==> config.mk <==
export PLATFORM = asap7
export DESIGN_NAME = usb_warmboot_ctrl
export DESIGN_NICKNAME = d
export VERILOG_FILES = /design/src/rtl/usb_warmboot_ctrl.sv
export SDC_FILE = /design/constraint.sdc
export NUM_CORES = 1
export LEC_CHECK = 0
export ABC_AREA = 1
export ABC_CLOCK_PERIOD_IN_PS = 360
export BUFFER_PORTS_ARGS = -buffer_cell BUFx2_ASAP7_75t_R
export CAP_MARGIN = 30
export CORE_MARGIN = 2
export CORE_UTILIZATION = 60
export CORNER = BC
export CTS_BUF_LIST = BUFx8_ASAP7_75t_R BUFx16f_ASAP7_75t_R
export CTS_CLUSTER_SIZE = 14
export DETAILED_ROUTE_END_ITERATION = 7
export PLACE_DENSITY = 0.92
export SYNTH_ARGS = -nofsm -noshare
export SYNTH_HDL_FRONTEND = slang
export SYNTH_SLANG_ARGS = --single-unit
==> constraint.sdc <==
# times in ps, capacitances in fF
create_clock -name clk -period 360 [get_ports clk]
set_clock_uncertainty 10 [all_clocks]
set_input_delay 18 -clock clk [delete_from_list [all_inputs] [get_ports clk]]
set_output_delay 18 -clock clk [all_outputs]
set_load 2 [all_outputs]
==> src/rtl/usb_warmboot_ctrl.sv <==
// Warm-boot sequencer for the iCE40 SB_WARMBOOT primitive: watches SOF activity,
// accepts explicit boot requests, and drives S1/S0 stable for a setup window before BOOT.
module usb_warmboot_ctrl #(
    parameter int unsigned TIMEOUT_CYCLES = 48000000,
    parameter int unsigned SETUP_CYCLES   = 16,
    parameter logic [1:0]  DEFAULT_IMAGE  = 2'b01
) (
    input  logic        clk,
    input  logic        reset,
    input  logic        sof_valid,
    input  logic [10:0] frame_index,
    input  logic        boot_req,
    input  logic [1:0]  boot_image,
    output logic        boot_ack,
    output logic        host_present,
    output logic [10:0] last_frame,
    output logic        busy,
    output logic        warmboot_s1,
    output logic        warmboot_s0,
    output logic        warmboot_boot
);

    localparam int TW = $clog2(TIMEOUT_CYCLES + 1);
    localparam int SW = (SETUP_CYCLES > 1) ? $clog2(SETUP_CYCLES) : 1;
    localparam logic [TW-1:0] TIMER_LAST = TW'(TIMEOUT_CYCLES - 1);
    localparam logic [TW-1:0] TIMER_MAX  = TW'(TIMEOUT_CYCLES);
    localparam logic [SW-1:0] SETUP_LAST = SW'(SETUP_CYCLES - 1);

    typedef enum logic [1:0] {
        WAIT_HOST   = 2'd0,
        HOST_ACTIVE = 2'd1,
        SETUP       = 2'd2,
        BOOT        = 2'd3
    } state_t;

    state_t        state;
    logic [TW-1:0] timer;
    logic [SW-1:0] setup_cnt;
    logic [1:0]    image;
    logic          timeout;

    // A SOF arriving on the last idle cycle keeps the host alive.
    assign timeout = (timer == TIMER_LAST) && !sof_valid;

    // sof_valid and boot_req are sampled on every edge with no back-pressure; a request
    // is taken only while listening, and boot_ack pulses for one cycle on the edge that
    // takes it, so a request held high is acknowledged exactly once.
    always_ff @(posedge clk) begin
        if (reset) begin
            state         <= WAIT_HOST;
            timer         <= '0;
            setup_cnt     <= '0;
            image         <= DEFAULT_IMAGE;
            boot_ack      <= 1'b0;
            host_present  <= 1'b0;
            last_frame    <= '0;
            busy          <= 1'b0;
            warmboot_s1   <= DEFAULT_IMAGE[1];
            warmboot_s0   <= DEFAULT_IMAGE[0];
            warmboot_boot <= 1'b0;
        end else begin
            boot_ack <= 1'b0;
            case (state)
                WAIT_HOST, HOST_ACTIVE: begin
                    if (sof_valid) begin
                        timer        <= '0;
                        last_frame   <= frame_index;
                        host_present <= 1'b1;
                    end else if (timer != TIMER_MAX) begin
                        timer <= timer + 1'b1;
                    end

                    if (boot_req) begin
                        image                      <= boot_image;
                        {warmboot_s1, warmboot_s0} <= boot_image;
                        boot_ack                   <= 1'b1;
                        busy                       <= 1'b1;
                        setup_cnt                  <= '0;
                        state                      <= SETUP;
                    end else if (timeout) begin
                        image                      <= DEFAULT_IMAGE;
                        {warmboot_s1, warmboot_s0} <= DEFAULT_IMAGE;
                        host_present               <= 1'b0;
                        busy                       <= 1'b1;
                        setup_cnt                  <= '0;
                        state                      <= SETUP;
                    end else if (sof_valid) begin
                        state <= HOST_ACTIVE;
                    end
                end

                SETUP: begin
                    {warmboot_s1, warmboot_s0} <= image;
                    if (setup_cnt == SETUP_LAST) begin
                        warmboot_boot <= 1'b1;
                        state         <= BOOT;
                    end else begin
                        setup_cnt <= setup_cnt + 1'b1;
                    end
                end

                BOOT: begin
                    // Terminal: the fabric is being reconfigured, only reset leaves here.
                    warmboot_boot <= 1'b1;
                    busy          <= 1'b1;
                end

                default: state <= WAIT_HOST;
            endcase
        end
    end

endmodule
=== After elaboration in Yosys (flattened, before gate mapping) ===
Cells that the tools add are included.

* Equality and inequality tests: 10
* Mux-type cells: 27
* Shifts and indexed selects: 0
* Bitwise gates (word level): 1
* Reduce and logical (&&, ||, !) cells: 18
* Add/subtract/negate cells: 2
* Div/mod/pow operators: 0
* $lt $le $gt $ge: 0
* $mul: 0

{| class="wikitable"
|+ Operators with widths
! cell !! count
|-
| $mux W26 || 2
|-
| $add A26 B1 Y26 const B || 1
|-
| $eq A26 B26 Y1 const B || 1
|-
| $ne A26 B26 Y1 const B || 1
|-
| $mux W2 || 6
|-
| $mux W4 || 3
|-
| $reduce_and A2 Y1 || 6
|-
| $mux W1 || 10
|-
| $reduce_bool A2 Y1 || 5
|-
| $pmux W1 S2 || 4
|-
| $pmux W4 S2 || 1
|-
| $reduce_and A3 Y1 || 2
|-
| $add A4 B1 Y4 const B || 1
|-
| $eq A2 B2 Y1 const B || 2
|-
| $eq A4 B4 Y1 const B || 1
|-
| $ne A2 B2 Y1 const B || 2
|-
| $ne A4 B4 Y1 const B || 1
|-
| $pmux W2 S2 || 1
|-
| $reduce_or A2 Y1 || 2
|-
| $ne A3 B3 Y1 const B || 1
|-
| $eq A2 B1 Y1 const B || 1
|-
| $logic_not A2 Y1 || 1
|-
| $logic_and A1 B1 Y1 || 1
|-
| $logic_not A1 Y1 || 1
|-
| $not A1 Y1 || 1
|}

* Bits in read-only memories: 0
* Bits in writable memories: 0
* Output and inout bits: 17
* Input bits: 17
* Memories kept: 0
* Word-level logic and storage cells: 69
* Register bits after elaboration: 51
* Bits in latches: 0

=== Depth between registers and ports, before layout ===
* Depth in word-level cells: 5
* Mapped depth: 12
* Gate-level depth less buffers: 11

=== Least setup slack after synthesis ===
Ideal clock, no wire load.

* Kind: register -> register
* Start point: register timer[10]
* End point: register timer[6]
* Path buffers: 1
* Arrival time: 191.5 ps
* Clock period less this slack: 216.6 ps
* Required time: 335.0 ps
* Setup time: 15.0 ps
* Slack: 143.4 ps
* Cell stages (with the launch flop): 8
* Cells stage by stage: DFFHQNx1 -> NOR2x1 -> NAND3x1 -> NOR2x1 -> AOI21x1 -> BUFx6f -> AND3x1 -> OA21x2

* Longest elaborated chain between the ends: 3

{| class="wikitable"
|+ RTL lines
! element !! RTL line !! RTL
|-
| from (decl) || 37 || <nowiki>logic [TW-1:0] timer;</nowiki>
|-
| from (signal assigned) || 70 || <nowiki>timer <= timer + 1'b1;</nowiki>
|-
| $ne A26 B26 Y1 || 69 || <nowiki>end else if (timer != TIMER_MAX) begin</nowiki>
|-
| $reduce_bool A2 Y1 (no line) || -- ||
|-
| $reduce_and A2 Y1 (no line) || -- ||
|}

No other way between the ends.
A chain may end at the register's enable or synchronous reset.

=== Worst setup path in the final report ===
* Start point: register timer[10]
* End point: register timer[12]

* Longest elaborated chain between the ends: 3
* Elaborated cells on any way between the ends: 6
* Those cells by class: 1 x add/sub; 1 x eq/ne; 2 x mux; 2 x reduce/logical

{| class="wikitable"
|+ RTL lines
! element !! RTL line
|-
| $add A26 B1 Y26 or $ne A26 B26 Y1 (tied branches) || 70, 69
|-
| $mux W26 or $reduce_bool A2 Y1 (tied branches) || --
|-
| $mux W26 or $reduce_and A2 Y1 (tied branches) || --
|}

Several ways; a longest one is shown, not always the timed one. The select of a mux whose other input is x is not followed.

==> results.yml <==
outcome:
  status: "finished clean"
final_layout:
  final_layout_size_suffix_gt1_share_pct: 31.6
  final_common_cell: "BUFx2"
  final_cell_mix: "BUFx2 (63), INVx1 (60), DFFHQNx1 (51), NOR2x1 (50), NAND2x1 (38)"
  nets: 432
  areaGrowthSynthToFinish_pct: 16.0
  antenna_cells: 0
job:
  max-cap-violations: 0
sta:
  setup-tns-final_ps: 0
  drv_slew: 0
  worst_pin_slew_ps: 102
  period_share_pct: 71.0
  final-hold-violation-count: 0
  max_clock_freq_mhz: 3910
  setup_violations: 0
  rsz0062_at_grt: "false"
  min_period_ps: 256
  relSlewSlack_pct: 68.3
worst_setup_path:
  end_kind: "flop"
  worst_ep_required_time_ps: 381
  cp_cell_sequence: "NOR2x1 > NAND3x1 > NOR2x1 > AOI21x1 > NAND2x1 > OA21x2 > NOR2x1"
  ff2ff_setup_slack_ps: 104
  reg2reg_depth: 7
  path_max_fanout: 15
  worstPathArrival_ps: 277
  start_kind: "flop"
  cpPeakStageDelay_ps: 51
  r2r-end: "timer[12]"
  cpMaxStageDelayCell: "DFFHQNx1"
  r2r_start: "timer[10]"
  crit_type: "flop to flop"
  path_common_cell: "NOR2x1"
clocking:
  clockRootBuffer: "BUFx8"
  clk_latency_ps: 38
  clk_pin_slew_worst_paths_ps: 14
  cts_tree: "built"
  ctsHoldBuffers: 30
  cts_resized: 0
  cts_made_buffers: 5
  postCtsSetupBuffers: 0
  cts.sinks: 51
  h-tree-depth: 2
  cts_buffer_depth: 2
placement:
  gp_congestion: 0.545
  dp_hpwl_um: 561
  port_buffers: 33
floorplan:
  die_area_sq_um: 153
  fp.dieW_um: 12.4
  row_count: 30
  dieHeight_um: 12.4
  core_area_sq_um: 66.9
  ios: 34
  start_util_pct: 62.7
yosys:
  synthFlopType: "DFFHQNx1"
  synth_seq_area_share_pct: 35.5
  avgSynthCellArea_sq_um: 0.118
  yosysWarningCount: 1
  synth.area.top_cells: "DFFHQNx1 (35%), NOR2x1 (10%), OA21x2 (9.0%)"
  synthArstFlopShare_pct: 0
  synth_area_leader_cell: "DFFHQNx1"
  netlist.area_leader.share_pct: 35.5
  synth_area_sq_um: 41.9
  synth_seq_cells: 51
  postSynthCellCount: 355
  syn-num-nets: 372
  synth_cell_types: 21
routing:
  drt_iter0_drc: 58
  vias_per_cell: 6.20
  drt-m2-wl_um: 279
  wl_m4_um: 56
  routed_wl_um: 761
  drt_first_pass_iters: 3
  m3WireLength_um: 404
  drtAntennaViolNets: 0
  drcViolationCount: 0
  post_drt_wl_per_cell_um: 1.60
  num_vias: 2947
worst_hold_path:
  holdPathStages: 3
  worstHoldStart: "reset"
  hold_class: "input pin to flop"
  hold_end: "setup_cnt[1]"
global_route:
  grt_max_degree: 20
  grt_use_total_pct: 6.23
  overflow: 0
  grt_pass1_wl_um: 1280
  grt_pass1_vias: 2861
power_and_ir_drop:
  p_per_area_nw_per_um2: 9460
  total_power_uw: 460
  power.leakage_nw: 27.9
  ir_drop_uv: 2610
cells by family (layout without fill, tap and decap cells):
group / Yosys count / in the layout / synth area share (%)
buf+inv: 72 / 132 / 8.76
simple gates: 146 / 146 / 34.0
compound gates: 86 / 86 / 21.8
flops: 51 / 51 / 35.5
worst max-delay path, delay by kind of cell, from the launching register on:
kind | cells | cell delay, ps
and+or+nand+nor | 5 | 111
DFF | 1 | 51
AOI/OAI and AO/OA | 2 | 73
synth_stat cells (2+ instances only):
master and number:
AND4x1 3, AND3x1 13, NAND2x1 38, AO21x1 12, NOR3x1 9, OA21x2 37, INVx1 60, AND2x2 20
OAI21x1 19, BUFx6f 2, NOR2x2 2, AOI21x1 18, BUFx2 6, NAND3x1 9, DFFHQNx1 51, BUFx3 2
NOR2x1 50
flip-flops by register name, summed over array words and instances, names as in the netlist:
name / cells
boot_ack: 1
busy: 1
host_present: 1
image: 2
last_frame: 11
setup_cnt: 4
state: 2
timer: 26
warmboot_boot: 1
warmboot_s0: 1
warmboot_s1: 1
stage by stage:
step                setup WS [ps]  instance area [sq um]  utilization [%]  hold slack [ps]  cells
global placement              109                   45.2             67.5             25.1    438
global route                 97.6                   48.7             72.7             2.91    475
finish                        104                   48.7             72.7             2.42    475
CTS                           107                   48.7             72.7             2.09    475
floorplan                     143                   41.9                -             8.56    355
detailed placement            102                   45.2             67.5             25.3    438
report_power, final:
| group | switching, mW | leakage, nW | internal [mW] |
|---|---|---|---|
| registers | 0.00475 | 8.27 | 0.223 |
| logic | 0.0385 | 18.5 | 0.0325 |
| clock network | 0.0719 | 1.14 | 0.0896 |
worst max path at each step:
stage               slack [ps]  cells past startpoint         to  startpoint
CTS                        107                      7  timer[12]   timer[10]
global placement           109                      7  timer[11]   timer[10]
floorplan                  143                      7   timer[6]   timer[10]
detailed placement         102                      7  timer[11]   timer[10]
finish                     104                      7  timer[12]   timer[10]
global route                98                      7  timer[12]   timer[10]
final cells by class:
type | count | area, sq um
timing repair buffer | 63 | 4.59
multi-input combinational | 232 | 23.4
sequential | 51 | 14.9
fill | 283 | 18.3
inverter | 62 | 2.77
clock buffer | 6 | 1.20
clock inverter | 1 | 0.0729
tap | 60 | 1.75
routing by layer:
| layer | up-vias | share of wire, % | track usage [%] |
|---|---|---|---|
| M4 | 27 | 7.4 | 1.28 |
| M1 | 1237 | - | - |
| M2 | 1550 | 37 | 12.9 |
| M3 | 133 | 53 | 14.1 |
| M7 | - | 0 | 0 |
| M6 | 0 | 0 | 0 |
| M5 | 0 | 2.8 | 1.66 |
No activity file was read; power rests on OpenSTA's default activity.
